The PDK used here is ASAP7 with modified .lib files: the timing, capacitance and power values were changed, while the .lef, .gds and wire RC files are unchanged. All results below are for the modified .lib, and differ from what the original PDK gives.

===== src/rtl/fifo_flag_ctrl.sv =====
// FIFO pointer and status-flag controller.
// Keeps write/read pointers with a wrap bit, a registered fill level, and the
// full/empty/almost flags and sticky overflow/underflow errors for an external
// 2^ADDR_WIDTH-entry memory.

module fifo_flag_ctrl #(
    parameter int ADDR_WIDTH = 5,
    parameter int AF_THRESH  = 28,
    parameter int AE_THRESH  = 4
) (
    input  logic                  i_clk,
    input  logic                  i_rst_n,
    input  logic                  i_wr_en,
    input  logic                  i_rd_en,
    input  logic                  i_clr,
    input  logic                  i_err_clr,
    output logic [ADDR_WIDTH:0]   o_wr_address,
    output logic [ADDR_WIDTH:0]   o_rd_address,
    output logic                  o_mem_wr_en,
    output logic                  o_mem_rd_en,
    output logic                  o_Full_Flag,
    output logic                  o_Empty_Flag,
    output logic                  o_Almost_Full,
    output logic                  o_Almost_Empty,
    output logic [ADDR_WIDTH:0]   o_level,
    output logic                  o_overflow,
    output logic                  o_underflow
);

    localparam int Depth = 1 << ADDR_WIDTH;

    localparam logic [ADDR_WIDTH:0] AfLevel = (ADDR_WIDTH + 1)'(AF_THRESH);
    localparam logic [ADDR_WIDTH:0] AeLevel = (ADDR_WIDTH + 1)'(AE_THRESH);
    localparam logic [ADDR_WIDTH:0] PtrOne  = (ADDR_WIDTH + 1)'(1);

    // Thresholds must be ordered and fit inside the memory depth.
    if (ADDR_WIDTH < 1 || AE_THRESH < 0 || AE_THRESH >= AF_THRESH || AF_THRESH > Depth)
    begin : g_param_check
        $fatal(1, "fifo_flag_ctrl: need ADDR_WIDTH>=1 and 0 <= AE_THRESH < AF_THRESH <= DEPTH");
    end

    logic [ADDR_WIDTH:0] r_wr_ptr, w_wr_ptr_d;
    logic [ADDR_WIDTH:0] r_rd_ptr, w_rd_ptr_d;
    logic [ADDR_WIDTH:0] r_level,  w_level_d;
    logic                r_ovf,    w_ovf_d;
    logic                r_unf,    w_unf_d;

    logic w_full;
    logic w_empty;
    logic w_wr_acc;
    logic w_rd_acc;
    logic w_ovf_set;
    logic w_unf_set;

    // Status flags and accept strobes; flags use registered pointers only.
    always_comb begin
        w_full  = (r_wr_ptr[ADDR_WIDTH] != r_rd_ptr[ADDR_WIDTH]) &&
                  (r_wr_ptr[ADDR_WIDTH-1:0] == r_rd_ptr[ADDR_WIDTH-1:0]);
        w_empty = (r_wr_ptr == r_rd_ptr);
        // Reset gates the strobes so no memory access is issued while held in reset.
        w_wr_acc  = i_rst_n & i_wr_en & ~w_full  & ~i_clr;
        w_rd_acc  = i_rst_n & i_rd_en & ~w_empty & ~i_clr;
        w_ovf_set = i_wr_en & w_full  & ~i_clr;
        w_unf_set = i_rd_en & w_empty & ~i_clr;
    end

    // Next-state for pointers, level and sticky errors.
    always_comb begin
        w_wr_ptr_d = r_wr_ptr;
        w_rd_ptr_d = r_rd_ptr;
        w_level_d  = r_level;
        w_ovf_d    = r_ovf;
        w_unf_d    = r_unf;

        if (i_clr) begin
            w_wr_ptr_d = '0;
            w_rd_ptr_d = '0;
            w_level_d  = '0;
        end else begin
            if (w_wr_acc) w_wr_ptr_d = r_wr_ptr + PtrOne;
            if (w_rd_acc) w_rd_ptr_d = r_rd_ptr + PtrOne;
            unique case ({w_wr_acc, w_rd_acc})
                2'b10:   w_level_d = r_level + PtrOne;
                2'b01:   w_level_d = r_level - PtrOne;
                default: w_level_d = r_level;
            endcase
        end

        // A new error in the same cycle as a clear request must survive.
        if (w_ovf_set)      w_ovf_d = 1'b1;
        else if (i_err_clr) w_ovf_d = 1'b0;
        if (w_unf_set)      w_unf_d = 1'b1;
        else if (i_err_clr) w_unf_d = 1'b0;
    end

    // State registers with asynchronous clear.
    always_ff @(posedge i_clk or negedge i_rst_n) begin
        if (!i_rst_n) begin
            r_wr_ptr <= '0;
            r_rd_ptr <= '0;
            r_level  <= '0;
            r_ovf    <= 1'b0;
            r_unf    <= 1'b0;
        end else begin
            r_wr_ptr <= w_wr_ptr_d;
            r_rd_ptr <= w_rd_ptr_d;
            r_level  <= w_level_d;
            r_ovf    <= w_ovf_d;
            r_unf    <= w_unf_d;
        end
    end

    // Output mapping.
    always_comb begin
        o_wr_address   = r_wr_ptr;
        o_rd_address   = r_rd_ptr;
        o_mem_wr_en    = w_wr_acc;
        o_mem_rd_en    = w_rd_acc;
        o_Full_Flag    = w_full;
        o_Empty_Flag   = w_empty;
        o_Almost_Full  = (r_level >= AfLevel);
        o_Almost_Empty = (r_level <= AeLevel);
        o_level        = r_level;
        o_overflow     = r_ovf;
        o_underflow    = r_unf;
    end

endmodule


===== config.mk =====
export PLATFORM = asap7
export DESIGN_NAME = fifo_flag_ctrl
export DESIGN_NICKNAME = d
export VERILOG_FILES = /design/src/rtl/fifo_flag_ctrl.sv
export SDC_FILE = /design/constraint.sdc
export NUM_CORES = 1
export LEC_CHECK = 0
export ABC_AREA = 1
export BUFFER_PORTS_ARGS = -buffer_cell BUFx4_ASAP7_75t_R
export CAP_MARGIN = 20
export CORE_ASPECT_RATIO = 1.75
export CORE_UTILIZATION = 50
export CORNER = WC
export CTS_BUF_LIST = BUFx8_ASAP7_75t_R
export CTS_CLUSTER_SIZE = 24
export DETAILED_ROUTE_END_ITERATION = 7
export PLACE_DENSITY = 0.74
export SLEW_MARGIN = 20
export SYNTH_ARGS = -nofsm -noshare
export SYNTH_HDL_FRONTEND = slang
export SYNTH_SLANG_ARGS = --single-unit
export WC_NLDM_LIB_FILES = /design/modified/asap7sc7p5t_AO_RVT_SS_nldm_211120.lib /design/modified/asap7sc7p5t_INVBUF_RVT_SS_nldm_220122.lib /design/modified/asap7sc7p5t_OA_RVT_SS_nldm_211120.lib /design/modified/asap7sc7p5t_SIMPLE_RVT_SS_nldm_211120.lib /design/modified/asap7sc7p5t_SEQ_RVT_SS_nldm_220123.lib

===== constraint.sdc =====
# times in ps, capacitances in fF
create_clock -name i_clk -period 1120 [get_ports i_clk]
set_input_delay 56 -clock i_clk [delete_from_list [all_inputs] [get_ports i_clk]]
set_output_delay 56 -clock i_clk [all_outputs]
set_load 5 [all_outputs]

===== asap7_excerpts/config.mk =====
# From asap7/config.mk (excerpt)
# The design's config.mk overrides what is set with ?=.
export DONT_USE_CELLS          = *x1p*_ASAP7* *xp*_ASAP7*
export DONT_USE_CELLS          += SDF* ICG*
export IO_PLACER_H             ?= M4
export IO_PLACER_V             ?= M5
export PLACE_DENSITY ?= 0.60
export MIN_ROUTING_LAYER       ?= M2
export MIN_CLK_ROUTING_LAYER   ?= M4
export MAX_ROUTING_LAYER       ?= M7

===== asap7_excerpts/tech.lef =====
# From asap7/lef/asap7_tech_1x_201209.lef (excerpt)
LAYER M2
  TYPE ROUTING ;
  DIRECTION HORIZONTAL ;
  WIDTH 0.018 ;
  PITCH 0.045 0.036 ;
END M2
LAYER M3
  TYPE ROUTING ;
  DIRECTION VERTICAL ;
  PITCH 0.036 ;
  WIDTH 0.018 ;
END M3
LAYER M4
  TYPE ROUTING ;
  DIRECTION HORIZONTAL ;
  PITCH 0.048 ;
  WIDTH 0.024 ;
END M4
LAYER M5
  TYPE ROUTING ;
  DIRECTION VERTICAL ;
  PITCH 0.048 ;
  WIDTH 0.024 ;
END M5
LAYER M6
  TYPE ROUTING ;
  DIRECTION HORIZONTAL ;
  PITCH 0.064 ;
  WIDTH 0.032 ;
END M6
LAYER M7
  TYPE ROUTING ;
  DIRECTION VERTICAL ;
  PITCH 0.064 ;
  WIDTH 0.032 ;
  TYPE ROUTING ;
  DIRECTION VERTICAL ;
END M7
# From asap7/lef/asap7sc7p5t_28_R_1x_220121a.lef (excerpt)
SITE asap7sc7p5t
  CLASS CORE ;
  SIZE 0.054 BY 0.270 ;
END asap7sc7p5t

===== asap7_excerpts/setRC.tcl =====
# From asap7/setRC.tcl (excerpt)
# kohm/um and fF/um, for estimates until the routed wires are extracted.
set_layer_rc -layer M2 -resistance 4.62311E-02 -capacitance 1.84542E-01
set_layer_rc -layer M3 -resistance 3.63251E-02 -capacitance 1.53955E-01
set_layer_rc -layer M4 -resistance 2.03083E-02 -capacitance 1.89434E-01
set_layer_rc -layer M5 -resistance 1.93005E-02 -capacitance 1.71593E-01
set_layer_rc -layer M6 -resistance 1.18619E-02 -capacitance 1.76146E-01
set_layer_rc -layer M7 -resistance 1.25311E-02 -capacitance 1.47030E-01
set_wire_rc -signal -resistance 3.23151E-02 -capacitance 1.73323E-01
set_wire_rc -clock -resistance 5.13971E-02 -capacitance 1.44549E-01

===== asap7_excerpts/modified/cells.lib =====
/* modified .lib (not the original values) */
/* Excerpt of the modified library that the flow read. It holds, for a selection of cell families,
   the type with the most total area after synthesis. It also covers part of the worst setup path
   after layout. Delay tables are given for some arcs of that path, cut to the rows and columns near
   its slews and loads. Of an arc's conditions, only those that set its delay on the path are kept.
   Further tables are examples, with their first few index points only. Units and nominal
   conditions, the same in each file, are given once. Other cells, attributes and tables are
   omitted. */
/* /design/modified/asap7sc7p5t_AO_RVT_SS_nldm_211120.lib (modified) */
library (asap7sc7p5t_AO_RVT_SS_nldm_211120) {
  delay_model : table_lookup;
  capacitive_load_unit (1,ff);
  leakage_power_unit : "1pW";
  time_unit : "1ps";
  voltage_unit : "1V";
  nom_voltage : 0.63;
  lu_table_template (delay_template_7x7_x1) {
    variable_1 : input_net_transition;
    variable_2 : total_output_net_capacitance;
  }
  cell (AO21x1_ASAP7_75t_R) {
    area : 0.08748;
    leakage_power () {
      value : 1053.08;
    }
    pin (Y) {
      direction : output;
      function : "(A1 * A2) + (B)";
      max_capacitance : 46.08;
    }
    pin (A1) {
      direction : input;
      capacitance : 0.514506;
    }
    pin (A2) {
      direction : input;
      capacitance : 0.528252;
    }
    pin (B) {
      direction : input;
      capacitance : 0.529141;
    }
  }
  cell (AOI21x1_ASAP7_75t_R) {
    area : 0.11664;
    pin (Y) {
      direction : output;
      function : "(!A1 * !B) + (!A2 * !B)";
      max_capacitance : 23.04;
      timing () {
        related_pin : "B";
        timing_sense : negative_unate;
        timing_type : combinational;
        when : "(A1 * !A2)";
        cell_fall (delay_template_7x7_x1) {
          index_1 ("40, 80, 160, 320");
          index_2 ("0.72, 1.44");
          values ( \
            "27.0235, 32.8881", \
            "36.5627, 45.0826", \
            "50.2036, 61.9562", \
            "69.831, 85.5876" \
          );
        }
      }
    }
    pin (A1) {
      direction : input;
      capacitance : 1.02945;
    }
    pin (A2) {
      direction : input;
      capacitance : 0.885352;
    }
    pin (B) {
      direction : input;
      capacitance : 1.06635;
    }
  }
}
/* /design/modified/asap7sc7p5t_INVBUF_RVT_SS_nldm_220122.lib (modified) */
library (asap7sc7p5t_INVBUF_RVT_SS_nldm_211120) {
  lu_table_template (delay_template_7x7_x1) {
    variable_1 : input_net_transition;
    variable_2 : total_output_net_capacitance;
  }
  cell (BUFx2_ASAP7_75t_R) {
    area : 0.0729;
    leakage_power () {
      value : 1150.4;
    }
    pin (Y) {
      direction : output;
      function : "A";
      max_capacitance : 92.16;
      timing () {
        related_pin : "A";
        timing_sense : positive_unate;
        timing_type : combinational;
        cell_rise (delay_template_7x7_x1) {
          index_1 ("5, 10");
          index_2 ("1.44, 2.88, 5.76");
          values ( \
            "27.336, 33.2694, 44.0892", \
            "29.4607, 35.4207, 46.1292" \
          );
        }
      }
    }
    pin (A) {
      direction : input;
      capacitance : 0.47611;
    }
  }
  cell (INVx1_ASAP7_75t_R) {
    area : 0.04374;
    leakage_power () {
      value : 445.51;
    }
    pin (Y) {
      direction : output;
      function : "!A";
      max_capacitance : 46.08;
    }
    pin (A) {
      direction : input;
      capacitance : 0.54404;
    }
  }
  cell (INVx6_ASAP7_75t_R) {
    area : 0.11664;
    pin (Y) {
      direction : output;
      function : "!A";
      max_capacitance : 368.64;
      timing () {
        related_pin : "A";
        timing_sense : negative_unate;
        timing_type : combinational;
        cell_rise (delay_template_7x7_x1) {
          index_1 ("80, 160");
          index_2 ("5.76, 11.52");
          values ( \
            "46.7684, 65.4265", \
            "61.6983, 87.432" \
          );
        }
      }
    }
    pin (A) {
      direction : input;
      capacitance : 3.038;
    }
  }
}
/* /design/modified/asap7sc7p5t_OA_RVT_SS_nldm_211120.lib (modified) */
library (asap7sc7p5t_OA_RVT_SS_nldm_211120) {
  lu_table_template (delay_template_7x7_x1) {
    variable_1 : input_net_transition;
    variable_2 : total_output_net_capacitance;
  }
  cell (OAI21x1_ASAP7_75t_R) {
    area : 0.11664;
    leakage_power () {
      value : 1164.62;
    }
    pin (Y) {
      direction : output;
      function : "(!A1 * !A2) + (!B)";
      max_capacitance : 46.08;
      timing () {
        related_pin : "B";
        timing_sense : negative_unate;
        timing_type : combinational;
        when : "(!A1 * A2)";
        cell_rise (delay_template_7x7_x1) {
          index_1 ("20, 40, 80");
          index_2 ("0.72, 1.44, 2.88");
          values ( \
            "18.5091, 22.6989, 29.4814", \
            "24.4326, 30.2843, 39.3425", \
            "31.7635, 40.0537, 52.94" \
          );
        }
      }
    }
    pin (A1) {
      direction : input;
      capacitance : 0.98711;
    }
    pin (A2) {
      direction : input;
      capacitance : 0.839392;
    }
    pin (B) {
      direction : input;
      capacitance : 1.12086;
    }
  }
}
/* /design/modified/asap7sc7p5t_SIMPLE_RVT_SS_nldm_211120.lib (modified) */
library (asap7sc7p5t_SIMPLE_RVT_SS_nldm_211120) {
  lu_table_template (delay_template_7x7_x1) {
    variable_1 : input_net_transition;
    variable_2 : total_output_net_capacitance;
  }
  power_lut_template (power_template_7x7_x1) {
    variable_1 : input_transition_time;
    variable_2 : total_output_net_capacitance;
  }
  cell (AND3x1_ASAP7_75t_R) {
    area : 0.08748;
    leakage_power () {
      value : 1764.13;
    }
    pin (Y) {
      direction : output;
      function : "(A * B * C)";
      max_capacitance : 46.08;
      timing () {
        related_pin : "A";
        timing_sense : positive_unate;
        timing_type : combinational;
        cell_rise (delay_template_7x7_x1) {
          index_1 ("40, 80");
          index_2 ("0.72, 1.44");
          values ( \
            "44.3574, 50.5012", \
            "53.8168, 60.1288" \
          );
        }
      }
      internal_power () {
        related_pin : "C";
        rise_power (power_template_7x7_x1) {
          index_1 ("5, 10, 20");
          index_2 ("0.72, 1.44");
          values ( \
            "0.112272, 0.116444", \
            "0.109592, 0.113672", \
            "0.10586, 0.109681" \
          );
        }
      }
    }
    pin (A) {
      direction : input;
      capacitance : 0.515748;
    }
    pin (B) {
      direction : input;
      capacitance : 0.480465;
    }
    pin (C) {
      direction : input;
      capacitance : 0.479722;
    }
  }
  cell (FAx1_ASAP7_75t_R) {
    area : 0.20412;
    leakage_power () {
      value : 1954.37;
    }
    pin (CON) {
      direction : output;
      function : "(!A * !B) + (!A * !CI) + (!B * !CI)";
      max_capacitance : 46.08;
      timing () {
        related_pin : "CI";
        timing_sense : negative_unate;
        timing_type : combinational;
        when : "(!A * B)";
        cell_rise (delay_template_7x7_x1) {
          index_1 ("40, 80, 160");
          index_2 ("1.44, 2.88");
          values ( \
            "65.1305, 90.9491", \
            "82.395, 107.938", \
            "106.26, 140.061" \
          );
        }
      }
    }
    pin (SN) {
      direction : output;
      function : "(A * B * !CI) + (A * !B * CI) + (!A * B * CI) + (!A * !B * !CI)";
      max_capacitance : 46.08;
    }
    pin (A) {
      direction : input;
      capacitance : 1.39558;
    }
    pin (B) {
      direction : input;
      capacitance : 1.52701;
    }
    pin (CI) {
      direction : input;
      capacitance : 1.15876;
    }
  }
  cell (NAND2x1_ASAP7_75t_R) {
    area : 0.08748;
    leakage_power () {
      value : 764.925;
    }
    pin (Y) {
      direction : output;
      function : "(!A) + (!B)";
      max_capacitance : 46.08;
      internal_power () {
        related_pin : "B";
        rise_power (power_template_7x7_x1) {
          index_1 ("5, 10");
          index_2 ("0.72, 1.44");
          values ( \
            "0.232251, 0.239516", \
            "0.222712, 0.231809" \
          );
        }
      }
    }
    pin (A) {
      direction : input;
      capacitance : 0.832409;
    }
    pin (B) {
      direction : input;
      capacitance : 0.832;
    }
  }
  cell (NAND2x2_ASAP7_75t_R) {
    area : 0.1458;
    pin (Y) {
      direction : output;
      function : "(!A) + (!B)";
      max_capacitance : 92.16;
      timing () {
        related_pin : "B";
        timing_sense : negative_unate;
        timing_type : combinational;
        cell_rise (delay_template_7x7_x1) {
          index_1 ("40, 80, 160");
          index_2 ("5.76, 11.52");
          values ( \
            "49.7508, 73.1681", \
            "66.5863, 92.0745", \
            "90.3494, 125.291" \
          );
        }
      }
    }
    pin (A) {
      direction : input;
      capacitance : 1.6121;
    }
    pin (B) {
      direction : input;
      capacitance : 1.71985;
    }
  }
  cell (NOR2x1_ASAP7_75t_R) {
    area : 0.08748;
    leakage_power () {
      value : 1176.7;
    }
    pin (Y) {
      direction : output;
      function : "(!A * !B)";
      max_capacitance : 46.08;
      timing () {
        related_pin : "A";
        timing_sense : negative_unate;
        timing_type : combinational;
        cell_rise (delay_template_7x7_x1) {
          index_1 ("5, 10");
          index_2 ("0.72, 1.44, 2.88");
          values ( \
            "22.3115, 29.7517, 44.4696", \
            "24.9229, 32.4182, 47.1966" \
          );
        }
      }
    }
    pin (A) {
      direction : input;
      capacitance : 0.893195;
    }
    pin (B) {
      direction : input;
      capacitance : 0.907871;
    }
  }
  cell (OR3x1_ASAP7_75t_R) {
    area : 0.08748;
    leakage_power () {
      value : 793.148;
    }
    pin (Y) {
      direction : output;
      function : "(A) + (B) + (C)";
      max_capacitance : 46.08;
      timing () {
        related_pin : "A";
        timing_sense : positive_unate;
        timing_type : combinational;
        cell_rise (delay_template_7x7_x1) {
          index_1 ("5, 10");
          index_2 ("0.72, 1.44");
          values ( \
            "25.2185, 31.6073", \
            "27.5048, 33.9249" \
          );
        }
      }
    }
    pin (A) {
      direction : input;
      capacitance : 0.439343;
    }
    pin (B) {
      direction : input;
      capacitance : 0.408722;
    }
    pin (C) {
      direction : input;
      capacitance : 0.409139;
    }
  }
  cell (TIEHIx1_ASAP7_75t_R) {
    area : 0.04374;
    leakage_power () {
      value : 1.36551;
    }
    pin (H) {
      direction : output;
      function : "1";
    }
  }
  cell (XOR2x2_ASAP7_75t_R) {
    area : 0.16038;
    leakage_power () {
      value : 2271.16;
    }
    pin (Y) {
      direction : output;
      function : "(A * !B) + (!A * B)";
      max_capacitance : 92.16;
      timing () {
        related_pin : "A";
        timing_sense : positive_unate;
        timing_type : combinational;
        when : "!B";
        cell_rise (delay_template_7x7_x1) {
          index_1 ("5, 10, 20");
          index_2 ("1.44, 2.88");
          values ( \
            "55.0742, 65.2538", \
            "57.5027, 67.6605", \
            "61.686, 71.8435" \
          );
        }
      }
    }
    pin (A) {
      direction : input;
      capacitance : 0.787947;
    }
    pin (B) {
      direction : input;
      capacitance : 0.838075;
    }
  }
}
/* /design/modified/asap7sc7p5t_SEQ_RVT_SS_nldm_220123.lib (modified) */
library (asap7sc7p5t_SEQ_RVT_SS_nldm_220123) {
  lu_table_template (delay_template_7x7) {
    variable_1 : input_net_transition;
    variable_2 : total_output_net_capacitance;
  }
  power_lut_template (passive_power_template_7x1) {
    variable_1 : input_transition_time;
  }
  cell (DFFASRHQNx1_ASAP7_75t_R) {
    area : 0.37908;
    leakage_power () {
      value : 3523.86;
    }
    pin (QN) {
      direction : output;
      function : "IQN";
      max_capacitance : 46.08;
      timing () {
        related_pin : "CLK";
        timing_sense : non_unate;
        timing_type : rising_edge;
        cell_fall (delay_template_7x7) {
          index_1 ("10, 20, 40, 80");
          index_2 ("2.88, 5.76, 11.52");
          values ( \
            "188.235, 224.789, 282.999", \
            "194.791, 231.361, 289.535", \
            "207.098, 243.643, 301.879", \
            "226.772, 263.355, 321.6" \
          );
        }
      }
    }
    pin (CLK) {
      direction : input;
      capacitance : 0.299448;
      internal_power () {
        when : "(!D * !RESETN * !SETN * !QN)";
        rise_power (passive_power_template_7x1) {
          index_1 ("5, 10");
          values ( \
            "0.252599, 0.250728" \
          );
        }
      }
    }
    pin (D) {
      direction : input;
      capacitance : 0.36419;
    }
    pin (RESETN) {
      direction : input;
      capacitance : 0.485777;
    }
    pin (SETN) {
      direction : input;
      capacitance : 0.708223;
    }
    ff (IQN,IQNN) {
      clear : "!SETN";
      clocked_on : "CLK";
      next_state : "!D";
      preset : "!RESETN";
    }
  }
}

The following results are with the modified .lib, not the original.
# [Use of the excerpt's cells after synthesis]
[synth_cells_by_type] cell="DFFASRHQNx1" n=20 area_um2=7.582
[synth_cells_by_type] cell="NAND2x1" n=23 area_um2=2.012
[synth_cells_by_type] cell="AND3x1" n=20 area_um2=1.750
[synth_cells_by_type] cell="NAND2x2" n=10 area_um2=1.458
[synth_cells_by_type] cell="OAI21x1" n=7 area_um2=0.816
[synth_cells_by_type] cell="INVx1" n=18 area_um2=0.787
[synth_cells_by_type] cell="AO21x1" n=8 area_um2=0.700
[synth_cells_by_type] cell="AOI21x1" n=6 area_um2=0.700
[synth_cells_by_type] cell="XOR2x2" n=3 area_um2=0.481
[synth_cells_by_type] cell="BUFx2" n=5 area_um2=0.364
[synth_cells_by_type] cell="OR3x1" n=4 area_um2=0.350
[synth_cells_by_type] cell="FAx1" n=1 area_um2=0.204
[synth_cells_by_type] cell="INVx6" n=1 area_um2=0.117
[synth_cells_by_type] cell="NOR2x1" n=1 area_um2=0.087
[synth_cells_by_type] cell="TIEHIx1" n=1 area_um2=0.044
[synth_cells_by_type] cell="other types (15)" n=37 area_um2=3.937
[synth_cells_by_type] cell="all cells" n=165 area_um2=21.389

# [Cell delays on the worst setup path of the routed design]
# Loads are pin plus wire capacitance. Wire resistance can move a delay away from a plain table lookup.
[layout_launch] kind="flip-flop to flip-flop" launch_clk_at_ps=69.4
[layout_path_arcs] cell="DFFASRHQNx1" pins="CLK->QN" edges="rise->fall" wire_delay_in_ps=0.0 input_transition_ps=23.0 load_fF=5.59 arc_delay_ps=230.7 out_arrival_ps=300.0
[layout_path_arcs] cell="INVx6" pins="A->Y" edges="fall->rise" wire_delay_in_ps=0.7 input_transition_ps=155.5 load_fF=3.44 arc_delay_ps=50.6 out_arrival_ps=351.3
[layout_path_arcs] cell="NAND2x2" pins="A->Y" edges="rise->fall" wire_delay_in_ps=0.5 input_transition_ps=66.7 load_fF=1.00 arc_delay_ps=25.0 out_arrival_ps=376.8
[layout_path_arcs] cell="NAND2x1" pins="B->Y" edges="fall->rise" wire_delay_in_ps=0.1 input_transition_ps=28.7 load_fF=1.26 arc_delay_ps=30.3 out_arrival_ps=407.2
[layout_path_arcs] cell="AND2x2" pins="A->Y" edges="rise->rise" wire_delay_in_ps=0.1 input_transition_ps=47.0 load_fF=0.57 arc_delay_ps=36.9 out_arrival_ps=444.2
[layout_path_arcs] cell="AND3x2" pins="B->Y" edges="rise->rise" wire_delay_in_ps=0.0 input_transition_ps=14.0 load_fF=2.00 arc_delay_ps=47.7 out_arrival_ps=491.9
[layout_path_arcs] cell="AOI21x1" pins="A2->Y" edges="rise->fall" wire_delay_in_ps=0.2 input_transition_ps=28.2 load_fF=6.78 arc_delay_ps=61.3 out_arrival_ps=553.4
[layout_path_arcs] cell="NAND2x2" pins="B->Y" edges="fall->rise" wire_delay_in_ps=0.4 input_transition_ps=107.4 load_fF=7.63 arc_delay_ps=83.7 out_arrival_ps=637.5
[layout_path_arcs] cell="INVx1" pins="A->Y" edges="rise->fall" wire_delay_in_ps=0.8 input_transition_ps=103.9 load_fF=1.37 arc_delay_ps=56.3 out_arrival_ps=694.6
[layout_path_arcs] cell="FAx1" pins="CI->CON" edges="fall->rise" wire_delay_in_ps=0.1 input_transition_ps=60.7 load_fF=2.57 arc_delay_ps=94.2 out_arrival_ps=788.9
[layout_path_arcs] cell="AOI21x1" pins="B->Y" edges="rise->fall" wire_delay_in_ps=0.1 input_transition_ps=152.2 load_fF=0.85 arc_delay_ps=50.9 out_arrival_ps=839.9
[layout_path_arcs] cell="NAND2x1" pins="A->Y" edges="fall->rise" wire_delay_in_ps=0.1 input_transition_ps=72.2 load_fF=1.62 arc_delay_ps=54.5 out_arrival_ps=894.4
[layout_path_arcs] cell="AND3x1" pins="A->Y" edges="rise->rise" wire_delay_in_ps=0.2 input_transition_ps=59.5 load_fF=0.98 arc_delay_ps=51.2 out_arrival_ps=945.8
[layout_path_arcs] cell="OAI21x1" pins="A2->Y" edges="rise->fall" wire_delay_in_ps=0.1 input_transition_ps=26.0 load_fF=1.16 arc_delay_ps=25.7 out_arrival_ps=971.6
[layout_path_arcs] cell="OAI21x1" pins="B->Y" edges="fall->rise" wire_delay_in_ps=0.1 input_transition_ps=37.9 load_fF=0.55 arc_delay_ps=22.5 out_arrival_ps=994.1
[layout_path_end] arrival_time_ps=994.2 required_time_ps=1122.1 path_slack_ps=127.9

The following results are with the modified .lib, not the original.
==> summary.md <==
| Metric | Value |
|---|---|
| Status | complete, no violations |
| Number of global-route vias before repair | around 1600 |
| Fin Setup TNS | 0 ps |
| I/O Pins | 32 |
| Synthesized area | 21.4 sq um |
| R2R setup slack | around 130 ps |
| Crit-path cells | INVx6 > NAND2x2 > NAND2x1 > AND2x2 > AND3x2 > AOI21x1 > NAND2x2 > INVx1 > FAx1 > AOI21x1 > NAND2x1 > AND3x1 > OAI21x1 > OAI21x1 |
| Routed WL per cell | 1.58 microns |
| Num CTS Buffers | 3 |
| Seq/Total Area, Yosys | between 30% and 40% |
| Die Wd | 6.94 microns |
| CP max FO | 9 |
| Tmin final | approximately 990 ps |
| Max clock buf depth | 2 |
| Reg-to-Reg End | o_level[4] |
| Core ar. | just over 40 sq um |
| Critical Path RT | roughly 1100 ps |
| Critical path class | reg2reg |
| Proportion of layout cells with a drive suffix above 1 | 35.8% |
| FP Rows | 31 |
| First DRT Iteration DRCs | 22 |
| Layout area overhead | 28.3% |
| Slew Limit Headroom | about a third |
| Syn. warnings | 1 |
| Clock transition at path regs | approximately 23 ps |
| Worst path top cell family by delay | simple AND/OR/NAND/NOR gates |
| Mapped Cells | roughly 170 |
| Htree depth | 1 |
| Worst path arrival time | around 990 ps |
| Buffers on Ports | 31 |
| Number of synthesized register bits | 20 |
| Fmax achieved | slightly above 1000 MHz |
| Mean Syn Cell Area | between 0.1 and 0.15 sq um |
| Worst setup EP type | flop |
| Fill count | around 250 |
| Crit path from | o_rd_address[4] |
| Final setup margin | approximately 130 ps |
| Setup Skew | roughly 2.4 ps |
| Clk Latency, worst-skew pair | between 60 and 70 ps |
| Max Cap Viol | 0 |
| Clock root buffer | BUFx8 |
| Die Y | approximately 11 microns |
| Final wirelength | about 440 microns |
| Critical path's largest stage delay | ~230 ps |
| Crit start category | flop |
| RSZ-0062 raised after global routing | false |
| P_leak | around 270 nW |
| Hold Violations, Final | 0 |
| Post-Place Setup Slack | roughly 130 ps |
| Setup violations, final | 0 |
| CP max stage cell | DFFASRHQNx1 |
| Worst-Margin Slew | roughly 220 ps |
| Distinct cell type count after synthesis | 30 |
| Worst min path class | in2async |
| Max-slew violations | 0 |
| HPWL Detailed | approximately 350 microns |
| Via density | between 5 and 6 |
| Final nets | approximately 220 |
| Initial Util | 52.0% |
| CTS sink count | 20 |
| DRC violations left | 0 |
| Buf/Inv on CP | 2 |
| Die footprint | between 70 and 80 sq um |
| First-pass GRT wire length | 721 microns |
| Period utilisation layout | 88.6% |
| Reg2Reg Launch Point | o_rd_address[4] |
| Antenna Nets Post-Route | 0 |
| CTS tree | built |
| Max VDD drop | between 0.8 and 0.9 mV |
| Tot GR Track Use | around 7.5% |
| DRT Pass-1 Iters | 2 |
| Pwr/cell area | approximately 1500 nW/um^2 |
| Largest net degree at the start of global routing | 21 |
| Commonest non-fill, non-tap cell in the layout | BUFx4 |
| Register Area | approximately 7.6 sq um |
| GRT overflow | 0 |
| Diode count | 0 |
| R2R depth | 14 |
| Commonest non-fill, non-tap cells in the layout | BUFx4, NAND2x1, AND3x1, DFFASRHQNx1, TIEHIx1 |
| Area of the multi-input gates | ~11 sq um |
| Via count | 1573 |
| RePlAce Congestion | 0.504 |
synthesized netlist by cell type:
cell type	n	area, sq um
FAx1	1	0.204
INVx2	2	0.117
INVx5	3	0.306
INVx3	5	0.365
OAI22x1	3	0.437
TIEHIx1	1	0.0437
AND3x1	20	1.75
XOR2x1	1	0.175
OR3x1	4	0.350
AND4x1	1	0.102
AOI21x1	6	0.700
AND2x2	2	0.175
AO32x1	2	0.233
OAI21x1	7	0.816
OA21x2	6	0.612
BUFx5	1	0.117
NAND3x1	3	0.481
INVx6	1	0.117
NAND2x2	10	1.46
INVx1	18	0.787
XOR2x2	3	0.481
AO21x1	8	0.700
DFFASRHQNx1	20	7.58
NOR2x1	1	0.0875
AND2x4	1	0.146
BUFx2	5	0.365
NAND2x1	23	2.01
INVx4	3	0.262
AND3x2	3	0.306
AO21x2	1	0.102
power by group:
group,switching [mW],internal (mW)
sequential,0.00117,0.0128
clock,0.00447,0.00976
combinational,0.00603,0.00631
per-stage QoR:
step | instances | hold slack (ps) | cell area, sq um | utilization [%] | total power, mW
floorplan | 184 | 5.72 | 22.2 | - | 0.0233
global placement | 271 | 48.7 | 26.7 | 64.9 | 0.0267
detailed placement | 271 | 49.0 | 26.7 | 64.9 | 0.0267
CTS | 277 | 34.6 | 27.4 | 66.7 | 0.0409
global route | 277 | 39.6 | 27.4 | 66.7 | 0.0418
finish | 277 | 31.7 | 27.4 | 66.7 | 0.0408
cell families (layout without fill, tap and decap cells):
| group | count (synthesis) | in the layout | share of synthesized area (%) |
|---|---|---|---|
| xor gates and xnor gates | 4 | 4 | 3.07 |
| adders and majority gates | 1 | 1 | 0.954 |
| buffers and inverters | 38 | 69 | 11.4 |
| other | 1 | 20 | 0.204 |
| and+or+nand+nor | 68 | 68 | 32.1 |
| DFF | 20 | 20 | 35.4 |
| AOI/OAI and AO/OA | 33 | 33 | 16.8 |
area by class of cell:
| cell class | instances | share of cell area [%] |
|---|---|---|
| Tap cell | 62 | 6.59 |
| Multi-Input combinational cell | 106 | 41.3 |
| Inverter | 32 | 7.12 |
| Clock inverter | 1 | 0.213 |
| Timing Repair Buffer | 33 | 12.1 |
| Tie cell | 20 | 3.19 |
| Sequential cell | 20 | 27.6 |
| Clock buffer | 3 | 1.91 |
how the worst max path moves through the flow:
| stage | to | slack (ps) | depth (start not counted) |
|---|---|---|---|
| final | o_level[4] | 128 | 14 |
| after global routing | o_level[4] | 87 | 14 |
| after CTS | o_level[4] | 130 | 14 |
| after detailed placement | o_level[4] | 133 | 14 |
| after global placement | o_level[4] | 157 | 14 |
| after floorplan | o_level[4] | 116 | 14 |
registers in the layout (all words and copies together) (netlist names):
register / flops
o_level: 6
o_rd_address: 6
o_wr_address: 6
o_overflow: 1
o_underflow: 1
per-layer routing:
| metal | vias up | share of wire [%] | routed length [microns] | GRT usage (%) |
|---|---|---|---|---|
| M1 | 603 | - | - | - |
| M2 | 888 | 31 | 135 | 13.1 |
| M3 | 64 | 60 | 264 | 18.4 |
| M4 | 18 | 4.8 | 21 | 1.66 |
| M5 | 0 | 3.7 | 16 | 2.71 |
| M6 | 0 | 0 | 0 | 0 |
| M7 | - | 0 | 0 | 0 |
repair_timing:
item	CTS	global route
endpoints found under the hold margin	20	0
gates resized for setup	0	0
hold buffers	2	0
setup buffers	0	0
worst min-delay path: cells and delay by family:
kind                   cells  cell delay, ps
buffers and inverters      3             130
Note: power is estimated with default switching activity, not from simulation.
